[src/rtl/seq_divider.sv]
// Iterative restoring divider for DIV/DIVU/MOD/MODU, one quotient bit per clock.
//
// Ports:
//   clk, rst_n   clock and asynchronous active-low reset
//   start        request a division (accepted only when idle)
//   signed_op    1 = signed DIV/MOD, 0 = unsigned DIVU/MODU (sampled with start)
//   flush        abandon the operation in flight
//   a, b         dividend and divisor (sampled with start)
//   busy         high while iterating
//   valid        one-cycle pulse when q/r/div_by_zero are fresh
//   q, r         quotient and remainder, held until the next result
//   div_by_zero  divisor was zero for the current result
module seq_divider #(
  parameter int unsigned WIDTH = 32
) (
  input  logic             clk,
  input  logic             rst_n,
  input  logic             start,
  input  logic             signed_op,
  input  logic             flush,
  input  logic [WIDTH-1:0] a,
  input  logic [WIDTH-1:0] b,
  output logic             busy,
  output logic             valid,
  output logic [WIDTH-1:0] q,
  output logic [WIDTH-1:0] r,
  output logic             div_by_zero
);

  localparam int unsigned CW = (WIDTH > 1) ? $clog2(WIDTH) : 1;

  typedef enum logic [1:0] {StIdle, StCalc, StDone} state_e;

  state_e           state_q, state_d;
  logic [CW-1:0]    cnt_q;
  logic [WIDTH-1:0] rem_q, quo_q, dvsr_q;
  logic             neg_q_q, neg_r_q;
  logic [WIDTH-1:0] q_q, r_q;
  logic             dbz_q;

  logic             accept;
  logic             last_step;
  logic [WIDTH-1:0] abs_a, abs_b;
  logic [WIDTH:0]   shifted;
  logic [WIDTH+1:0] trial;
  logic             trial_ge;
  logic [WIDTH-1:0] rem_nx, quo_nx;

  // flush beats start in idle, so nothing is accepted on a flush cycle
  assign accept    = (state_q == StIdle) && start && !flush;
  assign last_step = (state_q == StCalc) && (cnt_q == CW'(WIDTH - 1));

  always_comb begin
    abs_a = (signed_op && a[WIDTH-1]) ? -a : a;
    abs_b = (signed_op && b[WIDTH-1]) ? -b : b;
  end

  // One restoring step. rem < divisor always holds, so the shifted partial remainder
  // fits in WIDTH+1 bits and the restored value fits back in WIDTH bits.
  always_comb begin
    shifted  = {rem_q, quo_q[WIDTH-1]};
    trial    = {1'b0, shifted} - {2'b00, dvsr_q};
    trial_ge = !trial[WIDTH+1];
    rem_nx   = trial_ge ? trial[WIDTH-1:0] : shifted[WIDTH-1:0];
    quo_nx   = {quo_q[WIDTH-2:0], trial_ge};
  end

  // State register
  always_ff @(posedge clk or negedge rst_n) begin
    if (!rst_n) begin
      state_q <= StIdle;
    end else begin
      state_q <= state_d;
    end
  end

  // Next-state logic
  always_comb begin
    state_d = state_q;
    unique case (state_q)
      StIdle: begin
        if (accept) begin
          state_d = (b == '0) ? StDone : StCalc;
        end
      end
      StCalc: begin
        if (flush) begin
          state_d = StIdle;
        end else if (last_step) begin
          state_d = StDone;
        end
      end
      StDone:  state_d = StIdle;
      default: state_d = StIdle;
    endcase
  end

  // Outputs decoded from state
  always_comb begin
    busy  = 1'b0;
    valid = 1'b0;
    unique case (state_q)
      StCalc:  busy  = 1'b1;
      StDone:  valid = 1'b1;
      default: ;
    endcase
  end

  // Datapath
  always_ff @(posedge clk or negedge rst_n) begin
    if (!rst_n) begin
      cnt_q   <= '0;
      rem_q   <= '0;
      quo_q   <= '0;
      dvsr_q  <= '0;
      neg_q_q <= 1'b0;
      neg_r_q <= 1'b0;
      q_q     <= '0;
      r_q     <= '0;
      dbz_q   <= 1'b0;
    end else if (accept) begin
      cnt_q   <= '0;
      rem_q   <= '0;
      quo_q   <= abs_a;
      dvsr_q  <= abs_b;
      neg_q_q <= signed_op & (a[WIDTH-1] ^ b[WIDTH-1]);
      neg_r_q <= signed_op & a[WIDTH-1];
      dbz_q   <= (b == '0);
      // Zero divisor skips iteration; raw dividend is the remainder, no sign fix-up
      if (b == '0) begin
        q_q <= '1;
        r_q <= a;
      end
    end else if ((state_q == StCalc) && !flush) begin
      rem_q <= rem_nx;
      quo_q <= quo_nx;
      cnt_q <= cnt_q + 1'b1;
      if (last_step) begin
        q_q <= neg_q_q ? -quo_nx : quo_nx;
        r_q <= neg_r_q ? -rem_nx : rem_nx;
      end
    end
  end

  assign q           = q_q;
  assign r           = r_q;
  assign div_by_zero = dbz_q;

endmodule

[config.mk]
export PLATFORM = ihp-sg13g2
export DESIGN_NAME = seq_divider
export DESIGN_NICKNAME = d
export VERILOG_FILES = /design/src/rtl/seq_divider.sv
export SDC_FILE = /design/constraint.sdc
export NUM_CORES = 1
export LEC_CHECK = 0
export BUFFER_PORTS_ARGS = -buffer_cell sg13g2_buf_2
export CAP_MARGIN = 40
export CORE_UTILIZATION = 55
export DETAILED_ROUTE_END_ITERATION = 10
export GPL_TIMING_DRIVEN = 0
export PLACE_DENSITY_LB_ADDON = 0.15
export SETUP_SLACK_MARGIN = 0.3
export SLEW_MARGIN = 10
export SYNTH_ARGS = -nofsm -noshare
export SYNTH_HDL_FRONTEND = slang
export SYNTH_SLANG_ARGS = --single-unit
export TNS_END_PERCENT = 1
[constraint.sdc]
create_clock -name clk -period 3.4 [get_ports clk]
set_input_delay 0.17 -clock clk [delete_from_list [all_inputs] [get_ports clk]]
set_output_delay 0.17 -clock clk [all_outputs]
set_load 0.01 [all_outputs]
# Yosys cells after proc, flatten, opt, wreduce, memory -nomap -nowiden
# Cells that the tools add are included.
[op_classes] addsub=6 eq_ne=6 muxes=26 bitwise=3 n_reduce_logical=14
[op_table] op="$mux W32" n=17
[op_table] op="$neg A32 Y32" n=4
[op_table] op="$sub A33 B32 Y34" n=1
[op_table] op="$logic_not A32 Y1" n=1
[op_table] op="$mux W5" n=2
[op_table] op="$mux W2" n=4
[op_table] op="$logic_and A1 B1 Y1" n=6
[op_table] op="$add A5 B1 Y5 const B" n=1
[op_table] op="$eq A5 B5 Y1 const B" n=1
[op_table] op="$pmux W2 S2" n=1
[op_table] op="$reduce_bool A2 Y1" n=2
[op_table] op="$ne A3 B3 Y1 const B" n=1
[op_table] op="$reduce_and A3 Y1" n=1
[op_table] op="$and A1 B1 Y1" n=2
[op_table] op="$eq A2 B1 Y1 const B" n=1
[op_table] op="$eq A2 B2 Y1 const B" n=1
[op_table] op="$logic_not A1 Y1" n=2
[op_table] op="$logic_not A2 Y1" n=1
[op_table] op="$mux W1" n=2
[op_table] op="$ne A2 B1 Y1 const B" n=1
[op_table] op="$ne A2 B2 Y1 const B" n=1
[op_table] op="$reduce_and A2 Y1" n=1
[op_table] op="$xor A1 B1 Y1" n=1
[totals] register_bits=170 in_bits=69

# Depth between registers and ports, before layout
# Gate-level depths: netlist of run 1.
[depth] word_depth=7 depth_mapped=24

# Worst setup path before layout of run 1
# No wires, ideal clock.
[synth_path] path_kind="reg2reg" startpoint="register dvsr_q[4]" endpoint="register r_q[29] (netlist: r[29])" setup_ps=138 arrival_time_ps=2736 setup_slack_ps=526 path_stages_with_launch=24 period_less_slack_ps=2874 path_cell_list="dfrbpq_1 > buf_8 > nand2b_2 > a221oi_1 > nor3_2 > or4_1 > buf_4 > nand3_1 > buf_8 > nand3_1 > buf_4 > and3_2 > buf_8 > buf_16 > o21ai_1 > and4_1 > buf_8 > and4_1 > buf_2 > nand3_1 > buf_4 > nor4_2 > mux2_1 > nor4_1"
[synth_between] elab_chain_len=7
[synth_lines] element="from (decl)" line="36" rtl="logic [WIDTH-1:0] rem_q, quo_q, dvsr_q;"
[synth_lines] element="from (signal assigned)" line="125" rtl="dvsr_q <= abs_b;"
[synth_lines] element="$sub A33 B32 Y34 *" line="62" rtl="trial = {1'b0, shifted} - {2'b00, dvsr_q};"
[synth_lines] element="$mux W32 *" line="64" rtl="rem_nx = trial_ge ? trial[WIDTH-1:0] : shifted[WIDTH-1:0];"
[synth_lines] element="$neg A32 Y32" line="140" rtl="r_q <= neg_r_q ? -rem_nx : rem_nx;"
[synth_lines] element="$mux W32 *" line="140"
[synth_lines] element="$mux W32 *" line="138" rtl="if (last_step) begin"
[synth_lines] element="$mux W32 *" line="134" rtl="end else if ((state_q == StCalc) && !flush) begin"
[synth_lines] element="$mux W32 *" line="121" rtl="end else if (accept) begin"
[synth_lines] element="to (signal assigned)" line="140"
[synth_lines] element="to (decl)" line="38" rtl="logic [WIDTH-1:0] q_q, r_q;"
# Mark *: on every way between the ends. The rest lies on a longest branch, timed or not. The select of a mux whose other input is x is not followed.
# A chain may end at the register's enable or synchronous reset.

# Final worst setup path of run 1
[layout_path] startpoint="register dvsr_q[7]" endpoint="register r_q[25] (netlist: r[25])"
# The elaborated chain is that of the path after synthesis.

==> flow_summary.json, run 1 <==
{
  "wl_per_cell_um": 30.7,
  "drive_gt1_share_pct": 13.6,
  "yosysSeqAreaShare_pct": 33.1,
  "hp-start": "b[3]",
  "start_util_pct": 55.7,
  "cts_root_buf": "buf_8",
  "ys_warn_count": 1,
  "ctsLongestPathBuffers": 3,
  "synth_compound_area_share_pct": 17.4,
  "via_count": 15106,
  "r2r_cells": 27,
  "crit_cells": 27,
  "row_count": 56,
  "power.density_mw_per_mm2": 349,
  "ioPinCount": 136,
  "grt_util_metal4_pct": 1.61,
  "arrival_ns": 3.45,
  "drtAntennaViolNets": 0,
  "layout_common_cells": "buf_1 (344), o21ai_1 (180), nor2_1 (179)",
  "cp_max_fo": 8,
  "grt_use_metal3_pct": 22.1,
  "overflow": 0,
  "synth-seq-cells": 170,
  "layout-area-overhead-vs-synth_pct": 17.2,
  "cap_violations": 0,
  "violations": "max-fanout violations",
  "finalCritPeriodShare_pct": 94.4,
  "grt_pass1_wl_um": 104000,
  "clk_pin_slew_ns": 0.03,
  "p_leak_uw": 1.15,
  "path_common_cell": "buf_1",
  "cts_tree": "built",
  "required_ns": 3.64,
  "first_pass_iters": 5,
  "place_congestion": 0.490,
  "io_buffer_count": 111,
  "place_hpwl_um": 55100,
  "wl_metal4_um": 6620,
  "maxSlewViolCount": 0,
  "worst_pin_slew_ns": 0.386,
  "critical_path.max_stage_delay_ns": 0.22,
  "fin_crit_ns": 3.21,
  "synthCells": 1900,
  "cts_buffers": 49,
  "critPathTopFamily": "simple AND/OR/NAND/NOR gates",
  "end_kind": "register",
  "ir_drop_uv": 12500,
  "synthSimpleGateAreaFrac_pct": 26.7,
  "detailedPlace.worstSlack_ns": -0.531,
  "use_metal2_pct": 36.2,
  "first_global_vias": 14273,
  "cpMaxStageDelayCell": "mux2_1",
  "hp-class": "in -> reg",
  "final_common_cell": "buf_1",
  "wl_metal3_um": 29800,
  "setup_viol_count_final": 0,
  "dieHeight_um": 249,
  "drt_iter0_drc": 1367,
  "worstSetupPathType": "reg -> reg",
  "r2r_slack_ns": 0.19,
  "status": "finished with violations",
  "cts.sinks": 170,
  "r2r-start": "dvsr_q[7]$_DFFE_PN0P_",
  "fmax_ghz": 0.312,
  "setup_ws_ns": 0.190,
  "maxSlewHeadroom_pct": 84.6,
  "drv_fanout": 1,
  "hold_depth": 3,
  "die_area_mm2": 0.0620,
  "vias_per_cell": 6.67,
  "num_antenna_cells": 0,
  "dieWidth_um": 249,
  "drcViolationCount": 0,
  "synth_xor_area_share_pct": 9.11,
  "synthesis.nets": 1969,
  "muxShareOfSynthArea_pct": 2.52,
  "grt-busiest-layer": "Metal2",
  "crit_buf_inv": 13,
  "r2r-end": "r[25]$_DFFE_PN0P_",
  "synth_cell_types": 37,
  "nWellTaps": 0,
  "wl_metal2_um": 33000,
  "hold_viol": 0,
  "netlist_area_mm2": 0.0252,
  "clock_latency_ns": 0.38,
  "hold-path-endpoint": "dvsr_q[3]$_DFFE_PN0P_",
  "routed_wl_um": 69400,
  "antenna_found_initial": 0,
  "fin_worst_skew_ns": 0.0112,
  "globalRouteTotalUtil_pct": 14.6,
  "rsz0062_at_grt": "true",
  "syn_area_per_cell_um2": 13.2,
  "fin_util_pct": 65.3,
  "synth_comb_area_leader": "simple AND/OR/NAND/NOR gates",
  "grt_max_degree": 17,
  "htree_levels": 5,
  "cp-start-kind": "register",
  "core_area_mm2": 0.0452,
  "nets": 2325
}
[flip-flops by register name, indices dropped and copies added, names as in the netlist]
signal and flops:
r 32, neg_q_q 1, div_by_zero 1, q 32
rem_q 32, cnt_q 5, state_q 2, quo_q 32
dvsr_q 32, neg_r_q 1
[per-stage QoR]
stage	instances	hold WS (ns)	area [µm²]	TNS [ns]	total power (µW)
2_1_floorplan	1900	0.267	25200	0	6550
3_3_place_gp	2011	0.275	26200	0	7450
3_5_place_dp	2134	0.276	27100	-10.15	7670
4_1_cts	2231	0.00190	29100	0	9970
5_1_grt	2264	0.00462	29500	-0.0311	10800
6_report	2264	0.0172	29500	0	10300
[worst max-delay path by stage]
stage,from,endpoint
2_1_floorplan,dvsr_q[4]$_DFFE_PN0P_,r[29]$_DFFE_PN0P_
3_3_place_gp,dvsr_q[4]$_DFFE_PN0P_,r[29]$_DFFE_PN0P_
3_5_place_dp,dvsr_q[13]$_DFFE_PN0P_,r[8]$_DFFE_PN0P_
4_1_cts,dvsr_q[7]$_DFFE_PN0P_,r[30]$_DFFE_PN0P_
5_1_grt,dvsr_q[4]$_DFFE_PN0P_,r[25]$_DFFE_PN0P_
6_report,dvsr_q[7]$_DFFE_PN0P_,r[25]$_DFFE_PN0P_
[worst reg2reg max path, stage delays in order, from the launching register on]
cell and delay [ns]:
dfrbpq_1 0.17, buf_2 0.09, buf_4 0.12, nand2b_1 0.10
nand2_1 0.07, nor3_2 0.13, buf_1 0.10, buf_1 0.07
buf_1 0.08, buf_1 0.07, buf_1 0.09, nor4_2 0.04
buf_2 0.11, nor4_2 0.20, or3_1 0.13, buf_1 0.10
nand3_1 0.09, or3_1 0.15, nand3_1 0.06, and4_1 0.18
buf_2 0.09, nand3_1 0.08, buf_4 0.10, buf_8 0.08
buf_4 0.09, o21ai_1 0.14, mux2_1 0.22, nor3_1 0.10
[power breakdown]
group          internal, µW  switching (µW)
Clock                  1410             725
Combinational          2090            2880
Sequential             3110            80.2
Total                  6610            3690
[final cells by class]
class,count,area (µm²)
inverter,97,530
timing repair buffer,305,2640
sequential,170,8330
fill,2392,15700
clock inverter,10,54.4
multi-input combinational,1371,14100
clock buffer,49,1500
buffer,262,2300
[logic make-up (layout without fill, tap and decap cells)]
| group | count (synthesis) | in the layout |
|---|---|---|
| AND/OR/NAND/NOR | 752 | 752 |
| multiplexers | 35 | 35 |
| XOR/XNOR | 158 | 158 |
| AO/OA/AOI/OAI | 426 | 426 |
| buffers and inverters | 359 | 723 |
| flip-flops | 170 | 170 |
[metal layers]
metal,up-vias,share of wire [%]
Metal5,-,0.030
Metal4,7,9.5
Metal3,786,43
Metal2,7065,48
Metal1,7248,-
[what timing repair did]
action                                 CTS  global route
pin swaps                               21            26
gates cloned                             0             0
setup endpoints to repair               67            70
setup buffers                           35            32
resized for setup                       38            28
endpoints found under the hold margin    3             1
hold buffers                             3             1
[cells in the mapped netlist]
library cell  number  area, µm²
a22oi_1           48        521
buf_2             47        426
nand2b_1          57        517
nand2_2            1       10.9
buf_8              8        189
buf_1            188       1360
and2_1            38        345
mux2_1            35        635
nor4_2             8        174
nand2b_2           1       14.5
buf_16             1       45.4
or3_1             15        191
or4_1             11        160
nor2_1           180       1310
a21oi_1          109        989
inv_1             97        528
or2_1             12        109
buf_4             18        261
nand3b_1          15        191
and4_1            10        145
and3_1            12        152
nor4_1            36        392
dfrbpq_1         170       8330
o21ai_1          180       1630
nand4_1           21        229
and3_2             2       25.4
nand2_1          166       1200
xnor2_1          116       1680
xor2_1            42        610
nor3_1            63        572
nand3_1           48        435
nor2b_1           50        454
a221oi_1          56        813
a21oi_2            2       29.0
nor3_2             5       81.6
nor2_2             1       10.9
a21o_1            31        394
Power figures use the tool's default switching activity.
==> inputs of run 2 (changes only) <==
Settings changed: CORE_UTILIZATION 55 to 60.
==> run 2 against run 1 <==
Compared with the run above:
- the run still ends with max-fanout violations unresolved
- combinational power barely moved
- wire length decreased by 1.8%
- register-to-register slack better by 0.03 ns
- die area is 7.2% lower
- flip-flop and latch count unchanged
- clock power is essentially flat
- worst hold slack gained 0.0068 ns
- final cell count is 0.62% lower
- sequential power barely moved
- sequential share of layout area up 0.056 points
- power decreased by 0.28%
- clock skew is 0.014 ns higher
- largest cell class unchanged
==> flow_summary.json, run 2 (same netlist as run 1, synthesis figures left out) <==
{
  "status": "finished with violations",
  "violations": "max-fanout violations",
  "path_common_cell": "buf_1",
  "p_int_uw": 6600,
  "place_congestion": 0.492,
  "p_comb_share_pct": 48.2,
  "wl_per_cell_um": 30.3,
  "ctsLongestPathBuffers": 3,
  "core_area_mm2": 0.0410,
  "overflow": 0,
  "cpMaxStageDelayCell": "nor4_2",
  "final.setup.tns_ns": 0,
  "cap_violations": 0,
  "maxSlewHeadroom_pct": 86.1,
  "ioPinCount": 136,
  "setup_viol_count_final": 0,
  "setup_ws_ns": 0.225,
  "num_antenna_cells": 0,
  "clk_pin_slew_ns": 0.03,
  "power_frac_clock_pct": 20.7,
  "hp-class": "in -> reg",
  "dieWidth_um": 240,
  "critPathTopFamily": "buffers and inverters",
  "start_util_pct": 61.4,
  "layout_common_cells": "buf_1 (326), nor2_1 (180), o21ai_1 (180)",
  "placed_area_mm2": 0.0271,
  "arrival_ns": 3.42,
  "via_count": 15107,
  "fin_worst_skew_ns": 0.0251,
  "end_kind": "register",
  "hold_viol": 0,
  "cts_tree": "built",
  "vias_per_cell": 6.71,
  "routed_wl_um": 68200,
  "ir_drop_uv": 13400,
  "cp_max_fo": 8,
  "nWellTaps": 0,
  "fin_util_pct": 71.9,
  "place_hpwl_um": 54200,
  "drv_fanout": 1,
  "cp-start-kind": "register",
  "drcViolationCount": 0,
  "nets": 2311,
  "io_buffer_count": 111,
  "dieHeight_um": 240,
  "drive_gt1_share_pct": 13.4,
  "grt_max_degree": 17,
  "globalRouteTotalUtil_pct": 15.3,
  "htree_levels": 5,
  "detailedPlace.worstSlack_ns": -0.473,
  "layout-area-overhead-vs-synth_pct": 17.0,
  "fin_area_mm2": 0.0294,
  "p_leak_uw": 0.897,
  "first_pass_iters": 6,
  "fmax_ghz": 0.315,
  "drt_iter0_drc": 1504,
  "seqPwrFrac_pct": 31.1,
  "critical_path.max_stage_delay_ns": 0.20,
  "fillers": 2025,
  "antenna_found_initial": 0,
  "cts_buffers": 49,
  "crit_buf_inv": 16,
  "power.density_mw_per_mm2": 349,
  "cts_root_buf": "buf_8",
  "drtAntennaViolNets": 0,
  "worst_pin_slew_ns": 0.348,
  "maxSlewViolCount": 0,
  "worstSetupPathType": "reg -> reg",
  "row_count": 53,
  "first_global_vias": 14183,
  "grt_pass1_wl_um": 101000,
  "cts.sinks": 170,
  "final_common_cell": "buf_1",
  "die_area_mm2": 0.0575,
  "finalCritPeriodShare_pct": 93.4,
  "fin_crit_ns": 3.17,
  "netSwitchingFraction_pct": 35.7,
  "required_ns": 3.64,
  "clock_latency_ns": 0.39,
  "power.net_switching_uw": 3670,
  "rsz0062_at_grt": "true"
}
## run 2: changes by cell type in the layout (fill, tap and decap cells not counted), moves of 3 or more
| cell | before | now |
|---|---|---|
| buf_1 | 344 | 326 |
| dlygate4sd3_1 | 4 | 8 |
| nor4_1 | 30 | 33 |
| nor4_2 | 14 | 11 |
## run 2: final timing paths
check                                startpoint                      to  slack, ns  cells past startpoint
min reg2reg                    r[0]$_DFFE_PN0P_        r[0]$_DFFE_PN0P_       0.29                      2
max in group asynchronous                 rst_n   rem_q[30]$_DFFE_PN0P_       2.29                      5
min in group asynchronous                 rst_n       r[22]$_DFFE_PN0P_       0.45                      3
max                        rem_q[6]$_DFFE_PN0P_       r[18]$_DFFE_PN0P_       0.23                     29
max reg2reg                rem_q[6]$_DFFE_PN0P_       r[18]$_DFFE_PN0P_       0.23                     29
min                                       b[13]  dvsr_q[13]$_DFFE_PN0P_       0.02                      3
## run 2: cell type report
type | instances | area, µm² | share of cell area [%]
inverters | 97 | 530 | 1.80
multi-input cells | 1371 | 14100 | 47.9
flip-flops and latches | 170 | 8330 | 28.3
clock buffers | 49 | 1500 | 5.11
plain buffers | 262 | 2320 | 7.89
repair buffers | 291 | 2610 | 8.85
clock inverters | 10 | 54.4 | 0.185
## run 2: per-layer routing
metal	wire length, µm	track usage, %	vias up
Metal5	86	0	-
Metal4	7720	1.98	12
Metal3	29000	22.9	853
Metal2	31400	37.9	7021
Metal1	-	-	7221
## run 2: power by group through the flow
stage,clock network (µW),registers [µW],logic (µW)
after floorplan,0,3180,3360
after global placement,0,3210,4190
after detailed placement,0,3210,4430
after CTS,2120,3190,4630
after global routing,2220,3200,5320
final,2120,3190,4950
## run 2: worst reg2reg max path: cells and delay by family, from the launching register on
family / cells / stage delay [ns]
flops: 1 / 0.17
buf+inv: 16 / 1.33
xor+xnor: 1 / 0.15
simple gates: 10 / 1.06
compound gates: 2 / 0.34
## run 2: repair_timing
action | 4_1_cts | 5_1_grt
gates resized for setup | 47 | 17
endpoints found under the hold margin | 2 | 6
endpoints found under the setup margin | 59 | 63
pin swaps | 23 | 25
hold buffers | 2 | 6
setup buffers | 28 | 22
## run 2: per-stage QoR
stage               hold slack [ns]  total power, µW  std cells
floorplan                     0.267             6550       1900
global placement              0.273             7400       2011
detailed placement            0.280             7640       2133
CTS                         0.00273             9930       2222
global route                0.00354            10700       2250
finish                       0.0240            10300       2250
==> inputs of run 3 (changes only) <==
Settings changed: CTS_BUF_LIST set to sg13g2_buf_16, HOLD_SLACK_MARGIN set to 0.06, SLEW_MARGIN 10 to 20.
==> run 3 against run 2 <==
Compared with the run above:
- the flow still finishes with violations (max-fanout violations)
- flip-flop and latch count did not move
- non-clock buffer count is 15 higher
- setup slack lost 0.084 ns
- combinational power is essentially flat
- global-route usage rose by 0.13 points
- final area increased by 2.6%
- die area is the same
- via count grew 1.6%
- fmax down 2.6%
- critical endpoint unchanged
- largest cell class unchanged
- highest routed layer unchanged
==> flow_summary.json, run 3 (same netlist as run 1, synthesis figures left out) <==
{
  "globalRouteTotalUtil_pct": 15.4,
  "required_ns": 3.55,
  "wl_metal3_um": 29300,
  "maxSlewViolCount": 0,
  "wl_per_cell_um": 30.6,
  "first_global_vias": 14205,
  "r2r_slack_ns": 0.14,
  "fmax_ghz": 0.307,
  "status": "finished with violations",
  "cp_max_fo": 8,
  "fin_crit_ns": 3.26,
  "worst_pin_slew_ns": 0.446,
  "r2r_cells": 29,
  "antenna_found_initial": 0,
  "drv_fanout": 1,
  "hp-class": "in -> reg",
  "dieHeight_um": 240,
  "clock_latency_ns": 0.30,
  "clk_pin_slew_ns": 0.02,
  "r2r-end": "r[18]$_DFFE_PN0P_",
  "fin_area_mm2": 0.0302,
  "core_area_mm2": 0.0410,
  "setup_viol_count_final": 0,
  "worstSetupPathType": "reg -> reg",
  "row_count": 53,
  "hold-path-endpoint": "quo_q[25]$_DFFE_PN0P_",
  "critPathTopFamily": "buffers and inverters",
  "routed_wl_um": 69200,
  "violations": "max-fanout violations",
  "grt_max_degree": 17,
  "maxSlewHeadroom_pct": 82.2,
  "via_count": 15350,
  "cp-start-kind": "register",
  "drcViolationCount": 0,
  "num_antenna_cells": 0,
  "ir_drop_uv": 8580,
  "placed_area_mm2": 0.0271,
  "wl_metal4_um": 7770,
  "ioPinCount": 136,
  "drtAntennaViolNets": 0,
  "path_common_cell": "buf_1",
  "finalCritPeriodShare_pct": 95.8,
  "instances_no_fill": 2265,
  "final_common_cell": "buf_1",
  "dp_cells": 2133,
  "cts.sinks": 170,
  "place_congestion": 0.492,
  "drt_iter0_drc": 1463,
  "wl_metal2_um": 32000,
  "hp-start": "a[25]",
  "dieWidth_um": 240,
  "crit_buf_inv": 16,
  "cts_root_buf": "buf_16",
  "cts_buffers": 49,
  "r2r-start": "rem_q[6]$_DFFE_PN0P_",
  "layout-area-overhead-vs-synth_pct": 20.0,
  "die_area_mm2": 0.0575,
  "critical_path.max_stage_delay_ns": 0.18,
  "end_kind": "register",
  "ctsLongestPathBuffers": 3,
  "place_hpwl_um": 54200,
  "p_leak_uw": 0.876,
  "timing.hold.ws_ns": 0.109,
  "drive_gt1_share_pct": 13.7,
  "start_util_pct": 61.4,
  "cpMaxStageDelayCell": "a221oi_1",
  "rsz0062_at_grt": "true",
  "grt_pass1_wl_um": 102000,
  "nWellTaps": 0,
  "io_buffer_count": 111,
  "arrival_ns": 3.41,
  "hold_depth": 3,
  "power.density_mw_per_mm2": 368,
  "fin_worst_skew_ns": 0.0225,
  "layout_common_cells": "buf_1 (344), buf_2 (183), o21ai_1 (180)",
  "first_pass_iters": 5,
  "nets": 2326,
  "htree_levels": 5,
  "hold_viol": 0,
  "cap_violations": 0,
  "final.setup.tns_ns": 0,
  "vias_per_cell": 6.78,
  "overflow": 0,
  "cts_tree": "built"
}
[run 3: power by group]
group	internal [µW]	switching, µW	total, µW
Sequential	3110	83.4	3200
Combinational	2070	2900	4970
Clock	2100	848	2940
[run 3: metrics by stage]
step / setup slack (ns) / total power, µW / util (%)
5_1_grt: -0.0228 / 11600 / 73.7
4_1_cts: 0.242 / 10800 / 72.4
3_3_place_gp: 0.179 / 7400 / 63.9
3_5_place_dp: -0.473 / 7640 / 66.1
2_1_floorplan: 0.526 / 6550 / -
6_report: 0.141 / 11100 / 73.7
[run 3: layer usage]
layer | GRT usage (%) | vias to the layer above | part of all wire, %
Metal3 | 23.0 | 953 | 42
Metal2 | 38.7 | 7135 | 46
Metal4 | 1.71 | 22 | 11
Metal5 | 0 | - | 0.14
Metal1 | - | 7240 | -
[run 3: worst max-delay path by stage]
stage                      startpoint                end  slack, ns  depth (start not counted)
4_1_cts         dvsr_q[4]$_DFFE_PN0P_  r[27]$_DFFE_PN0P_       0.24                         26
2_1_floorplan   dvsr_q[4]$_DFFE_PN0P_  r[29]$_DFFE_PN0P_       0.53                         23
3_5_place_dp   dvsr_q[13]$_DFFE_PN0P_   r[2]$_DFFE_PN0P_      -0.47                         26
5_1_grt         dvsr_q[4]$_DFFE_PN0P_  r[18]$_DFFE_PN0P_      -0.02                         28
6_report         rem_q[6]$_DFFE_PN0P_  r[18]$_DFFE_PN0P_       0.14                         29
3_3_place_gp    dvsr_q[4]$_DFFE_PN0P_  r[29]$_DFFE_PN0P_       0.18                         21
[run 3: worst register-to-register path, delay by kind of cell, from the launching register on]
kind | cells | stage delay (ns)
buffers and inverters | 16 | 1.41
and+or+nand+nor | 10 | 1.05
DFF | 1 | 0.17
AOI/OAI and AO/OA | 2 | 0.35
xor gates and xnor gates | 1 | 0.16
[run 3: area by class of cell]
class	instances	area, µm²
multi-input cells	1371	14100
fillers	1938	10800
flip-flops and latches	170	8330
repair buffers	306	2630
plain buffers	262	2310
clock buffers	49	2220
inverters	97	530
clock inverters	10	54.4
[run 3: what timing repair did]
| action | 4_1_cts | 5_1_grt |
|---|---|---|
| setup endpoints to repair | 59 | 69 |
| setup buffers | 25 | 46 |
| pin swaps | 19 | 29 |
| hold buffers | 0 | 2 |
| resized for setup | 38 | 30 |
| endpoints found under the hold margin | 0 | 2 |
